[src/rtl/decode_regread_stage.sv]
// Decode / register-read stage: register file with per-register busy scoreboard,
// writeback forwarding, hazard stall and a single registered operand bundle.
module decode_regread_stage #(
  parameter int N    = 16,
  parameter int NREG = 8
) (
  input  logic         clk,
  input  logic         rst_n,
  input  logic         instr_valid,
  input  logic [N-1:0] instr,
  output logic         instr_ready,
  input  logic         wb_en,
  input  logic [2:0]   wb_addr,
  input  logic [N-1:0] wb_data,
  output logic         out_valid,
  input  logic         out_ready,
  output logic [3:0]   opcode,
  output logic [N-1:0] rs1_data,
  output logic [N-1:0] rs2_data,
  output logic [2:0]   rd_addr,
  output logic         illegal
);

  logic [N-1:0]    r_rf [NREG];
  logic [NREG-1:0] r_busy;
  logic            r_out_valid;
  logic            r_illegal;
  logic [3:0]      r_opcode;
  logic [2:0]      r_rd_addr;
  logic [N-1:0]    r_rs1_data;
  logic [N-1:0]    r_rs2_data;

  logic [3:0]      w_op;
  logic [2:0]      w_rd;
  logic [2:0]      w_rs1;
  logic [2:0]      w_rs2;
  logic            w_legal;
  logic            w_hazard;
  logic            w_fire;
  logic [NREG-1:0] w_wb_hit;
  logic [NREG-1:0] w_busy_eff;
  logic [NREG-1:0] w_busy_set;
  logic [NREG-1:0] w_busy_next;
  logic [N-1:0]    w_rs1_val;
  logic [N-1:0]    w_rs2_val;
  logic            w_unused_bits;

  assign w_op          = instr[15:12];
  assign w_rd          = instr[11:9];
  assign w_rs1         = instr[8:6];
  assign w_rs2         = instr[5:3];
  assign w_unused_bits = ^instr[2:0];
  assign w_legal       = (w_op <= 4'd4);

  // One-hot of the register being written back this cycle; r0 never matches.
  always_comb begin
    w_wb_hit = '0;
    for (int i = 1; i < NREG; i++) begin
      if (wb_en && (wb_addr == 3'(i))) begin
        w_wb_hit[i] = 1'b1;
      end
    end
  end

  assign w_busy_eff = r_busy & ~w_wb_hit;

  assign w_hazard = w_legal &
                    (w_busy_eff[w_rs1] | w_busy_eff[w_rs2] | w_busy_eff[w_rd]);

  assign instr_ready = (~r_out_valid | out_ready) & ~w_hazard;
  assign w_fire      = instr_valid & instr_ready;

  always_comb begin
    w_rs1_val = '0;
    if (w_rs1 != 3'd0) begin
      if (wb_en && (wb_addr == w_rs1)) begin
        w_rs1_val = wb_data;
      end else begin
        w_rs1_val = r_rf[w_rs1];
      end
    end
  end

  always_comb begin
    w_rs2_val = '0;
    if (w_rs2 != 3'd0) begin
      if (wb_en && (wb_addr == w_rs2)) begin
        w_rs2_val = wb_data;
      end else begin
        w_rs2_val = r_rf[w_rs2];
      end
    end
  end

  always_comb begin
    w_busy_set = '0;
    if (w_fire && w_legal && (w_rd != 3'd0)) begin
      w_busy_set[w_rd] = 1'b1;
    end
  end

  // Issue sets override a same-edge writeback clear; bit 0 is pinned low.
  assign w_busy_next = ((r_busy & ~w_wb_hit) | w_busy_set) &
                       {{(NREG-1){1'b1}}, 1'b0};

  always_ff @(posedge clk or negedge rst_n) begin
    if (!rst_n) begin
      for (int i = 0; i < NREG; i++) begin
        r_rf[i] <= '0;
      end
    end else if (wb_en && (wb_addr != 3'd0)) begin
      r_rf[wb_addr] <= wb_data;
    end
  end

  always_ff @(posedge clk or negedge rst_n) begin
    if (!rst_n) begin
      r_busy <= '0;
    end else begin
      r_busy <= w_busy_next;
    end
  end

  always_ff @(posedge clk or negedge rst_n) begin
    if (!rst_n) begin
      r_out_valid <= 1'b0;
      r_illegal   <= 1'b0;
      r_opcode    <= '0;
      r_rd_addr   <= '0;
      r_rs1_data  <= '0;
      r_rs2_data  <= '0;
    end else if (w_fire) begin
      r_out_valid <= 1'b1;
      r_illegal   <= ~w_legal;
      r_opcode    <= w_op;
      r_rd_addr   <= w_rd;
      r_rs1_data  <= w_legal ? w_rs1_val : '0;
      r_rs2_data  <= w_legal ? w_rs2_val : '0;
    end else if (out_ready) begin
      r_out_valid <= 1'b0;
    end
  end

  assign out_valid = r_out_valid;
  assign illegal   = r_illegal;
  assign opcode    = r_opcode;
  assign rd_addr   = r_rd_addr;
  assign rs1_data  = r_rs1_data;
  assign rs2_data  = r_rs2_data;

endmodule

[config.mk]
export PLATFORM = ihp-sg13g2
export DESIGN_NAME = decode_regread_stage
export DESIGN_NICKNAME = d
export VERILOG_FILES = /design/src/rtl/decode_regread_stage.sv
export SDC_FILE = /design/constraint.sdc
export NUM_CORES = 1
export LEC_CHECK = 0
export BUFFER_PORTS_ARGS = -buffer_cell sg13g2_buf_4
export CORE_UTILIZATION = 48
export DETAILED_ROUTE_END_ITERATION = 7
export PLACE_DENSITY = 0.69
export SLEW_MARGIN = 15
export SYNTH_ARGS = -nofsm -noshare
export SYNTH_HDL_FRONTEND = slang
export SYNTH_SLANG_ARGS = --single-unit
[constraint.sdc]
create_clock -name clk -period 2.4 [get_ports clk]
set_input_delay 0.48 -clock clk [delete_from_list [all_inputs] [get_ports clk]]
set_output_delay 0.48 -clock clk [all_outputs]
set_load 0.02 [all_outputs]
=== Word level (Yosys, flattened, before mapping) ===
Cells that the tools add are included.

* Word-level logic and storage cells: 100
* Flip-flop bits (word level): 176
* Output and inout port bits: 42

* Reductions and logical operators: 19
* Bitwise gates (word level): 15
* Muxes and demuxes: 33
* Order comparisons: 9
* Eq/ne operators: 9

{| class="wikitable"
|+ Operators with widths
! operator !! number
|-
| 2-to-1 mux 16 bit || 11
|-
| bitwise mux 128 bit || 1
|-
| binary-select mux 16 bit (select 3 bit) || 2
|-
| demux 16 bit (select 3 bit) || 1
|-
| logical AND 1 bit || 14
|-
| 2-to-1 mux 1 bit || 13
|-
| equality test 3 bit, second input constant || 4
|-
| greater-or-equal comparator 4 bit, second input constant || 3
|-
| < comparator 3 x 4 -> 1 bit, second input constant || 3
|-
| NOT 3 -> 4 bit || 3
|-
| nonzero test 3 bit || 4
|-
| binary-select mux 1 bit (select 3 bit) || 3
|-
| AND 8 bit || 1
|-
| 2-to-1 mux 8 bit || 1
|-
| NOT 8 bit || 1
|-
| OR 8 bit || 1
|-
| equality test 3 x 2 -> 1 bit, second input constant || 2
|-
| equality test 3 bit || 2
|-
| <= comparator 4 x 3 -> 1 bit, second input constant || 1
|-
| < comparator 4 x 1 -> 1 bit, second input constant || 1
|-
| AND 1 bit || 3
|-
| demux 1 bit (select 3 bit) || 1
|-
| equality test 3 x 1 -> 1 bit, second input constant || 1
|-
| greater-or-equal comparator 3 x 1 -> 1 bit, second input constant || 1
|-
| 3 further kinds || 7
|}

=== Logic depth before layout (Yosys ltp) ===
Gate-level depths: netlist of the first run.

* Depth in word-level cells: 17
* Depth in mapped cells: 11
* Depth with buffers taken out: 7

=== Least setup slack after synthesis of the first run ===
OpenSTA, ideal clock, no wires.

* Path type: input port to output port
* Start point: input wb_addr[2]
* End point: output instr_ready
* Arrival time: 1,395 ps
* Slack: 525 ps
* Path buffers: 2
* Stages on the path: 9
* Cells stage by stage: buf_8 nand4_1 buf_4 and2_1 a221oi_1 a221oi_1 nor3_1 nor2_1 nor2b_1

* Word-level cells in the longest chain between the ends: 12
* Elaborated cells between the ends (all ways): 34

{| class="wikitable"
|+ RTL lines
! item !! line !! source
|-
| from (decl) || 13 || <nowiki>input logic [2:0] wb_addr,</nowiki>
|-
| equality test 3 x 1 -> 1 bit (tied with other cells) || 59 || <nowiki>if (wb_en && (wb_addr == 3'(i))) begin</nowiki>
|-
| logical AND 1 bit || 59 ||
|-
| 2-to-1 mux 1 bit || 59 ||
|-
| NOT 8 bit * || 65 || <nowiki>assign w_busy_eff = r_busy & ~w_wb_hit;</nowiki>
|-
| AND 8 bit * || 65 ||
|-
| binary-select mux 1 bit (select 3 bit) || 68 || <nowiki>(w_busy_eff[w_rs1] | w_busy_eff[w_rs2] | w_busy_eff[w_rd]);</nowiki>
|-
| 2-to-1 mux 1 bit (implied by the code) || 68 ||
|-
| OR 1 bit || 68 ||
|-
| OR 1 bit * || 68 ||
|-
| AND 1 bit * || 67 || <nowiki>assign w_hazard = w_legal &</nowiki>
|-
| NOT 1 bit * || 70 || <nowiki>assign instr_ready = (~r_out_valid | out_ready) & ~w_hazard;</nowiki>
|-
| AND 1 bit * || 70 ||
|-
| to (decl) || 11 || <nowiki>output logic instr_ready,</nowiki>
|}

Mark *: on every way between the ends. The rest lies on a longest branch, timed or not. The select of a mux whose other input is x is not followed.

=== Worst setup path after layout of the first run ===
* Start point: input wb_en
* End point: output instr_ready

* Word-level cells in the longest chain between the ends: 11
* Elaborated cells between the ends (all ways): 27

{| class="wikitable"
|+ RTL lines
! item !! line !! source
|-
| from (decl) || 12 || <nowiki>input logic wb_en,</nowiki>
|-
| logical AND 1 bit || 59 ||
|-
| 2-to-1 mux 1 bit || 59 ||
|-
| NOT 8 bit * || 65 ||
|-
| AND 8 bit * || 65 ||
|-
| binary-select mux 1 bit (select 3 bit) || 68 ||
|-
| 2-to-1 mux 1 bit (implied by the code) || 68 ||
|-
| OR 1 bit || 68 ||
|-
| OR 1 bit * || 68 ||
|-
| AND 1 bit * || 67 ||
|-
| NOT 1 bit * || 70 ||
|-
| AND 1 bit * || 70 ||
|}

Marked as above.

==> impl_results.md, run 1 <==
- Min-Delay Path Depth: 2
- Final WL: 31500 µm
- #FFs+latches synth: 160
- First-pass GRT wire length: 48600 µm
- Largest family of logic cells by synthesized area: multiplexers
- Area contributors post-synth: dfrbpq_1 50%, mux2_1 21%, mux4_1 7.8%, buf_1 2.9%, a22oi_1 2.5%
- Pins over their fanout limit: 1
- CP Launch Type: input pin
- Longest Clk Path Bufs: 3
- Tap cell count: 0
- Peak Freq: 0.453 GHz
- Worst Setup End Kind: output pin
- Area occupied by multi-input gates: 7050 µm²
- Sequential area share after synthesis: 0.504
- Status: finished with violations
- Failing checks: max-fanout violations
- FP Rows: 47
- Total GRT Usage: 0.0917
- Number of CTS-inserted buffers: 49
- Worst-Skew Late Latency: 0.37 ns
- Reg2reg setup slack: 0.88 ns
- Die Y: 215 µm
- Core Box Area: 31900 µm²
- Cells along the critical path: buf_4 -> nor2b_1 -> nand2_1 -> a221oi_1 -> a221oi_1 -> nor3_1 -> nor2_1 -> nor2b_1 -> buf_4
- RSZ-0062 raised after global routing: no
- Slowest CP cell: nor2b_1
- First drt pass iteration count: 4
- Clock transition at path regs: 0.03 ns
- CP peak stage delay: 0.28 ns
- Area leader, netlist: dfrbpq_1
- Vias/cell: 7.23
- CP max FO: 8
- Finished Layout Cells: 891
- Boundary pin count: 82
- VDD IR max: 6.30 mV
- Multiplexer share of the synthesized area: 0.290
- Pin count of the biggest net entering global routing: 17
- Final core utilization: 0.577
- Simple-gate share of the synthesized area: 0.0758
- IO Port Bufs: 78
- Syn avg cell area: 21.4 µm²
- Slew Viols, Final: 0
- Yosys top cell area share: 0.504
- CTS tree: built
- WS Path Type: input pin to output pin
- Via count: 6440
- Hold Buf Count CTS: 0
- Clock skew: 0.00609 ns
- Setup Buffers After CTS: 0
- Mapped Cells: 726
- Initial detailed-routing violation count: 325
- Share of cells above drive strength 1: 0.164
- Dpl cells: 842
- CTS sink cnt: 160
- Filler cell count in the final layout: 1588
- HP Start: r_busy[7]
- WHS Endpoint: r_busy[7]
- Die footprint: 46300 µm²
- Metal3 WL post-DR: 14300 µm
- Metal4 wire length: 951 µm
- Initial Utilization: 0.488
- Area Overhead vs Synth: 18.2%
- Power Density: 463 nW/µm²
- Clock root buffer master: buf_8
- Die width: 215 µm
- Synth Warn #: 1
- Setup violators final: 0
- Tcrit/Tclk final: 0.919
- XOR/XNOR Fraction of Synth Area: 0.00559
- Vias in the first global route: 6813
- Dpl hpwl: 23500 µm
- Nets: 933
- Post-Synthesis Cell Area: 15600 µm²
- Worst R2R Start: r_busy[5]
- Antenna cells: 0
- WP data arrival: 1.73 ns
- Compound-Gate Fraction of Synth Area: 0.0807
- Static Leak: 993 nW
- Slew Limit Headroom: 0.850
- R2R depth: 9
- Routability congestion estimate: 0.488
- Distinct cells, synth: 31
- Final hold violations: 0
- Reg2Reg Capture Point: rs2_data[14]
- CP required: 1.92 ns
- Max-cap viol count: 0
- Initial antenna violation count: 0
- Min Tclk post-route: 2.21 ns
- Setup TNS: 0 ns
- H-tree depth: 5
- Hold WC Path Type: flop to flop
- Wl on Metal2: 16200 µm
- Detail Route Antenna Nets: 0
- Post_cts resized: 0
- Total congestion overflow: 0
- Slew @ Worst Pin: 0.375 ns
- Wirelength per Cell: 35.3 µm
- Tot Pwr: 8.52 mW
- Drt drc: 0
- Register area: 7840 µm²
- Synth Net Count: 766
## through the flow
stage | cell area [µm²] | setup slack [ns] | hold WS (ns)
2_1_floorplan | 15600 | 0.525 | 0.262
3_3_place_gp | 16900 | 0.255 | 0.281
3_5_place_dp | 16900 | 0.234 | 0.277
4_1_cts | 18400 | 0.227 | 0.283
5_1_grt | 18400 | 0.122 | 0.271
6_report | 18400 | 0.194 | 0.286
## cell type report
class / count / share of cell area
clock buffer: 49 / 0.0817
inverter: 3 / 0.000887
multi-input combinational: 487 / 0.383
sequential: 160 / 0.426
timing repair buffer: 192 / 0.109
## worst max-delay path, delay by kind of cell
family / cells / cell delay [ns]
AOI/OAI and AO/OA: 2 / 0.30
buffers and inverters: 2 / 0.19
and+or+nand+nor: 5 / 0.75
## layout by cell type (no fill, tap or decap)
cell      instances
buf_8            33
a221oi_1          5
or2_1             1
mux2_1          182
a22oi_1          36
and3_1            1
nor2b_1          16
nand2b_1         10
nor3_2            2
nand2_1          45
and2_1            9
inv_1             3
nor3_1            3
buf_16           16
buf_1           102
a21o_1            1
nand2_2           2
nor2_2            1
nand3_1           2
o21ai_1          43
a21oi_1          43
nor2_1           36
buf_4            81
nor2b_2           1
dfrbpq_1        160
nand3b_1          5
xnor2_1           6
mux4_1           32
nand4_1           3
nor4_1            1
nor4_2            1
buf_2             9
## worst max-delay path by stage
| stage | start | end | slack [ns] | cells past startpoint |
|---|---|---|---|---|
| finish | wb_en | instr_ready | 0.19 | 9 |
| global route | wb_en | instr_ready | 0.12 | 9 |
| CTS | wb_en | instr_ready | 0.23 | 9 |
| detailed placement | wb_en | instr_ready | 0.23 | 9 |
| global placement | wb_en | instr_ready | 0.25 | 10 |
| floorplan | wb_addr[2] | instr_ready | 0.53 | 9 |
## cells in the mapped netlist
| cell type | instances |
|---|---|
| a21o_1 | 1 |
| a21oi_1 | 43 |
| a221oi_1 | 5 |
| a22oi_1 | 36 |
| and2_1 | 9 |
| and3_1 | 1 |
| buf_1 | 62 |
| buf_2 | 4 |
| buf_4 | 6 |
| buf_8 | 4 |
| dfrbpq_1 | 160 |
| inv_1 | 3 |
| mux2_1 | 182 |
| mux4_1 | 32 |
| nand2_1 | 45 |
| nand2_2 | 2 |
| nand2b_1 | 10 |
| nand3_1 | 2 |
| nand3b_1 | 5 |
| nand4_1 | 3 |
| nor2_1 | 36 |
| nor2_2 | 1 |
| nor2b_1 | 16 |
| nor2b_2 | 1 |
| nor3_1 | 3 |
| nor3_2 | 2 |
| nor4_1 | 1 |
| nor4_2 | 1 |
| o21ai_1 | 43 |
| or2_1 | 1 |
| xnor2_1 | 6 |
## sequential cells by signal (all words and copies together) (netlist names)
signal and count:
opcode 4, r_busy 7, illegal 1, r_rf 112
rs2_data 16, rd_addr 3, out_valid 1, rs1_data 16
## layer usage
| metal | part of all wire | vias to the layer above | GRT usage |
|---|---|---|---|
| Metal3 | 0.45 | 193 | 0.150 |
| Metal2 | 0.52 | 3114 | 0.224 |
| Metal4 | 0.030 | 2 | 0.000286 |
| Metal5 | 0.00098 | - | 0 |
| Metal1 | - | 3131 | - |
## cells by family (layout without fill, tap and decap cells)
logic type / Yosys count / after routing
DFF: 160 / 160
buffers and inverters: 79 / 244
and+or+nand+nor: 139 / 139
xor gates and xnor gates: 6 / 6
AOI/OAI and AO/OA: 128 / 128
muxes: 214 / 214
## power breakdown
part	switching, mW	internal [mW]
Clock	0.889	1.97
Combinational	0.471	0.677
Sequential	0.242	4.26
(Power assumes the default switching activity.)
==> run 2, diff against run 1 <==
Settings changed: CELL_PAD_IN_SITES_DETAIL_PLACEMENT set to 1, CELL_PAD_IN_SITES_GLOBAL_PLACEMENT set to 2, CORE_UTILIZATION 48 to 46, PLACE_DENSITY 0.69 to unset, PLACE_DENSITY_LB_ADDON set to 0.1.
==> run 2 against run 1 <==
Clock power increased by 1%. Total power grew 0.64%. Register-to-register slack got worse by 0.10 ns. Utilization fell by 2.3 points. First-iteration DRC count down 13%. Die area rose by 3.6%. The run still ends with max-fanout violations unresolved. Flip-flop and latch count unchanged. Worst hold slack worse by 0.0028 ns. Count of clock-buffer cells in the layout unchanged. Sequential share of layout area down 0.084 points.
==> impl_results.md, run 2 (same netlist as run 1, synthesis figures left out) <==
- Clock skew: 0.0291 ns
- Power Density: 465 nW/µm²
- Pin count of the biggest net entering global routing: 17
- Final WL: 34800 µm
- Tot Pwr: 8.57 mW
- Routability congestion estimate: 0.475
- Boundary pin count: 82
- Die footprint: 47900 µm²
- Reg2reg setup slack: 0.78 ns
- Status: finished with violations
- Initial detailed-routing violation count: 283
- Drt drc: 0
- Vias/cell: 7.11
- CP Launch Type: input pin
- Antenna cells: 0
- Slew Limit Headroom: 0.851
- Most common cell after layout, fill and taps aside: mux2_1
- Most flop-heavy register: r_rf
- Post_cts resized: 0
- Initial antenna violation count: 0
- Failing checks: max-fanout violations
- VDD IR max: 9.27 mV
- Vias in the first global route: 6942
- Longest Clk Path Bufs: 3
- Setup TNS: 0 ns
- Hold WC Path Type: flop to flop
- Total GRT Usage: 0.0971
- Max reg flops: 112
- Finished Layout Cells: 892
- Static Leak: 1000 nW
- FP Rows: 48
- Slew @ Worst Pin: 0.375 ns
- Nets: 934
- Share of cells above drive strength 1: 0.167
- Min Tclk post-route: 2.22 ns
- IO Port Bufs: 78
- Clock transition at path regs: 0.02 ns
- Number of CTS-inserted buffers: 49
- CP max FO: 6
- Area Overhead vs Synth: 18.4%
- Pins over their fanout limit: 1
- Max-cap viol count: 0
- WP data arrival: 1.74 ns
- CTS tree: built
- Clock root buffer master: buf_8
- Tap cell count: 0
- Setup Buffers After CTS: 0
- Dpl cells: 843
- Most frequent cells in the layout: 182 x mux2_1, 160 x dfrbpq_1, 100 x buf_1
- Die Y: 219 µm
- Detail Route Antenna Nets: 0
- RSZ-0062 raised after global routing: no
- Worst-Skew Late Latency: 0.39 ns
- Hold Buf Count CTS: 0
- Tcrit/Tclk final: 0.926
- WS Path Type: input pin to output pin
- First drt pass iteration count: 4
- Slack of the critical path: 0.178 ns
- Dpl hpwl: 25300 µm
- Final core utilization: 0.554
- Die width: 219 µm
- CTS sink cnt: 160
- Worst slack at placement: 0.211 ns
- Worst Setup End Kind: output pin
- Wirelength per Cell: 39.0 µm
- Setup violators final: 0
- Initial Utilization: 0.468
- CP required: 1.92 ns
- First-pass GRT wire length: 52800 µm
- Peak Freq: 0.450 GHz
- H-tree depth: 5
- Via count: 6346
- Slew Viols, Final: 0
- Core Box Area: 33300 µm²
- Total congestion overflow: 0
- Final hold violations: 0
-- run 2: cell type report --
| cell class | count | area (µm²) |
|---|---|---|
| Clock buffer | 49 | 1500 |
| Fill cell | 1958 | 14800 |
| Inverter | 3 | 16.3 |
| Multi-Input combinational cell | 487 | 7050 |
| Sequential cell | 160 | 7840 |
| Timing Repair Buffer | 193 | 2030 |
-- run 2: worst paths after layout --
check                               start          end  depth (start not counted)
worst max-delay path                wb_en  instr_ready                         10
worst min register to register  r_busy[1]    r_busy[1]                          2
max in group asynchronous           rst_n     r_rf[52]                          4
worst min-delay path            r_busy[1]    r_busy[1]                          2
min in group asynchronous           rst_n    r_busy[1]                          1
worst max register to register  r_busy[5]    opcode[2]                          9
-- run 2: power by group --
part | total, mW | internal (mW) | switching, mW
clock network | 2.90 | 1.98 | 0.919
logic | 1.17 | 0.682 | 0.485
registers | 4.51 | 4.26 | 0.247
-- run 2: critical path, cell delays in order --
cell and delay (ns):
buf_4 0.08, nor2b_1 0.24, buf_1 0.16, nand2_2 0.12, a22oi_1 0.11, a221oi_1 0.14
nor3_1 0.15, nor2_1 0.08, nor2b_1 0.07, buf_4 0.12
-- run 2: routing by layer --
metal / track usage / vias up / wire length, µm
Metal1: - / 3132 / -
Metal2: 0.242 / 3114 / 18700
Metal3: 0.153 / 100 / 15400
Metal4: 0.00294 / 0 / 763
Metal5: 0 / - / 0
-- run 2: stage by stage --
| step | area, µm² | hold WS, ns |
|---|---|---|
| 2_1_floorplan | 15600 | 0.262 |
| 3_3_place_gp | 16900 | 0.276 |
| 3_5_place_dp | 16900 | 0.282 |
| 4_1_cts | 18400 | 0.276 |
| 5_1_grt | 18400 | 0.206 |
| 6_report | 18400 | 0.283 |
==> run 3, diff against run 2 <==
Settings changed: ABC_AREA set to 1, CORE_UTILIZATION 46 to 41, PLACE_DENSITY_LB_ADDON 0.1 to 0.08.
==> run 3 against run 2 <==
The run still ends with max-fanout violations unresolved. Flip-flop and latch count unchanged. Critical path depth stayed put. Via count increased by 32%. Synthesized cell count up 52%. Register-to-register slack better by 0.19 ns. Maximum frequency up 1.6%. Non-clock buffer count rose by 33. Routed wire length increased by 18%. Area after synthesis is 2.1% higher. Global-route usage increased by 0.46 points. Largest cell class unchanged.
==> impl_results.md, run 3 <==
- Status: finished with violations
- Failing checks: max-fanout violations
- Slew @ Worst Pin: 0.426 ns
- Total GRT Usage: 0.102
- CP Launch Type: input pin
- CTS tree: built
- Antenna cells: 0
- Mapped Cells: 1102
- Distinct cells, synth: 31
- WS Path Type: input pin to output pin
- Slowest CP cell: nor2_1
- Post_cts resized: 0
- Cells along the critical path: buf_4 -> nand2_2 -> nor2_1 -> nor3_1 -> nor2_1 -> nand2_1 -> a21oi_1 -> nand3_1 -> a21oi_2 -> buf_4
- H-tree depth: 5
- Metal3 WL post-DR: 15100 µm
- Clock transition at path regs: 0.03 ns
- Synth cell count leaders: 229 x o21ai_1, 226 x nand2_1, 160 x dfrbpq_1, 155 x a21oi_1, 79 x inv_1
- Worst Setup End Kind: output pin
- Tap cell count: 0
- Wirelength per Cell: 31.7 µm
- Drt drc: 0
- Filler cell count in the final layout: 2646
- Area Overhead vs Synth: 18.5%
- Final hold violations: 0
- Worst-Skew Late Latency: 0.37 ns
- Die width: 232 µm
- CTS sink cnt: 160
- Die Y: 232 µm
- Wl on Metal2: 24600 µm
- First-pass GRT wire length: 62700 µm
- Slew Limit Headroom: 0.830
- Min-Delay Path Depth: 3
- Slew Viols, Final: 0
- Detail Route Antenna Nets: 0
- FP Rows: 51
- Via count: 8381
- Most flop-heavy register: r_rf
- Vias/cell: 6.48
- CP max FO: 5
- Setup violators final: 0
- Clock skew: 0.00365 ns
- Most frequent cell after synthesis: o21ai_1
- Pin count of the biggest net entering global routing: 17
- Max reg flops: 112
- Dpl hpwl: 32700 µm
- Setup Buffers After CTS: 0
- CP required: 1.92 ns
- Cell family with most CP delay: simple AND/OR/NAND/NOR gates
- Max-cap viol count: 0
- Area contributors post-synth: dfrbpq_1 49%, o21ai_1 13%, nand2_1 10%, a21oi_1 8.8%, inv_1 2.7%
- Vias in the first global route: 8554
- Most common cell after layout, fill and taps aside: o21ai_1
- WP data arrival: 1.71 ns
- Pins over their fanout limit: 1
- Metal4 wire length: 1340 µm
- Min Tclk post-route: 2.19 ns
- Synth Net Count: 1142
- Most frequent cells in the layout: 229 x o21ai_1, 226 x nand2_1, 160 x dfrbpq_1
- Initial detailed-routing violation count: 483
- Share of cells above drive strength 1: 0.123
- Final WL: 41000 µm
- CP peak stage delay: 0.27 ns
- Hold WC Path Type: input pin to flop
- VDD IR max: 6.05 mV
- Predominant post-synthesis flop cell: dfrbpq_1
- Static Leak: 1180 nW
- First drt pass iteration count: 5
- Die footprint: 53800 µm²
- Syn avg cell area: 14.4 µm²
- Hold Buf Count CTS: 0
- Total congestion overflow: 0
- Routability congestion estimate: 0.489
- Power Density: 443 nW/µm²
- RSZ-0062 raised after global routing: no
- Clock root buffer master: buf_8
- Yosys top cell area share: 0.493
- Initial Utilization: 0.420
- Number of CTS-inserted buffers: 49
- Boundary pin count: 82
- Buf/Inv on CP: 2
- Synth Warn #: 1
- Post-Synthesis Cell Area: 15900 µm²
- R2R depth: 11
- Tcrit/Tclk final: 0.911
- WP depth: 10
- Sequential area share after synthesis: 0.493
- #FFs+latches synth: 160
- Nets: 1336
- Initial antenna violation count: 0
- Core Box Area: 37800 µm²
- Area leader, netlist: dfrbpq_1
- Setup TNS: 0 ns
- Longest Clk Path Bufs: 3
- Peak Freq: 0.457 GHz
- Final core utilization: 0.497
- IO Port Bufs: 78
==> run 3: kinds of logic after synthesis <==
kind of cell	Yosys count	synth area share
buffers and inverters	167	0.0811
muxes	1	0.00114
xor gates and xnor gates	2	0.00183
AOI/OAI and AO/OA	417	0.245
DFF	160	0.493
and+or+nand+nor	355	0.177
==> run 3: report_power, final <==
part | switching [mW] | internal, mW
registers | 0.194 | 4.20
clock network | 0.926 | 1.98
logic | 0.640 | 0.400
==> run 3: area by class of cell <==
cell class,count,area [µm²],share of cell area
multi-input cells,775,6760,0.359
flip-flops and latches,160,7840,0.416
inverters,84,474,0.0252
clock buffers,49,1500,0.0799
repair buffers,226,2250,0.119
==> run 3: worst paths after layout <==
path	end	from	slack, ns
setup / recovery	instr_ready	wb_addr[0]	0.21
hold / removal	r_rf[9]	wb_data[9]	0.28
setup reg to reg	rs1_data[3]	r_busy[7]	0.97
hold reg to reg	r_rf[50]	r_rf[50]	0.29
max in group asynchronous	r_rf[10]	rst_n	1.40
min in group asynchronous	opcode[2]	rst_n	0.33
==> run 3: stage by stage <==
stage,area (µm²),hold slack [ns],worst slack (ns),std cells,power [mW]
global route,18800,0.247,0.0471,1294,8.64
detailed placement,17300,0.283,0.174,1245,5.46
global placement,17300,0.279,0.201,1245,5.43
finish,18800,0.279,0.213,1294,8.33
floorplan,15900,0.267,0.632,1102,4.98
CTS,18800,0.250,0.174,1294,8.37
==> run 3: worst min-delay path: stages <==
cell,delay (ns)
buf_4,0.06
nand2_1,0.04
o21ai_1,0.04
==> run 3: layer usage <==
metal	global-route usage	share of wire	vias up
Metal5	0	0.000098	-
Metal4	0.00219	0.033	2
Metal3	0.131	0.37	159
Metal2	0.292	0.60	3991
Metal1	-	-	4229
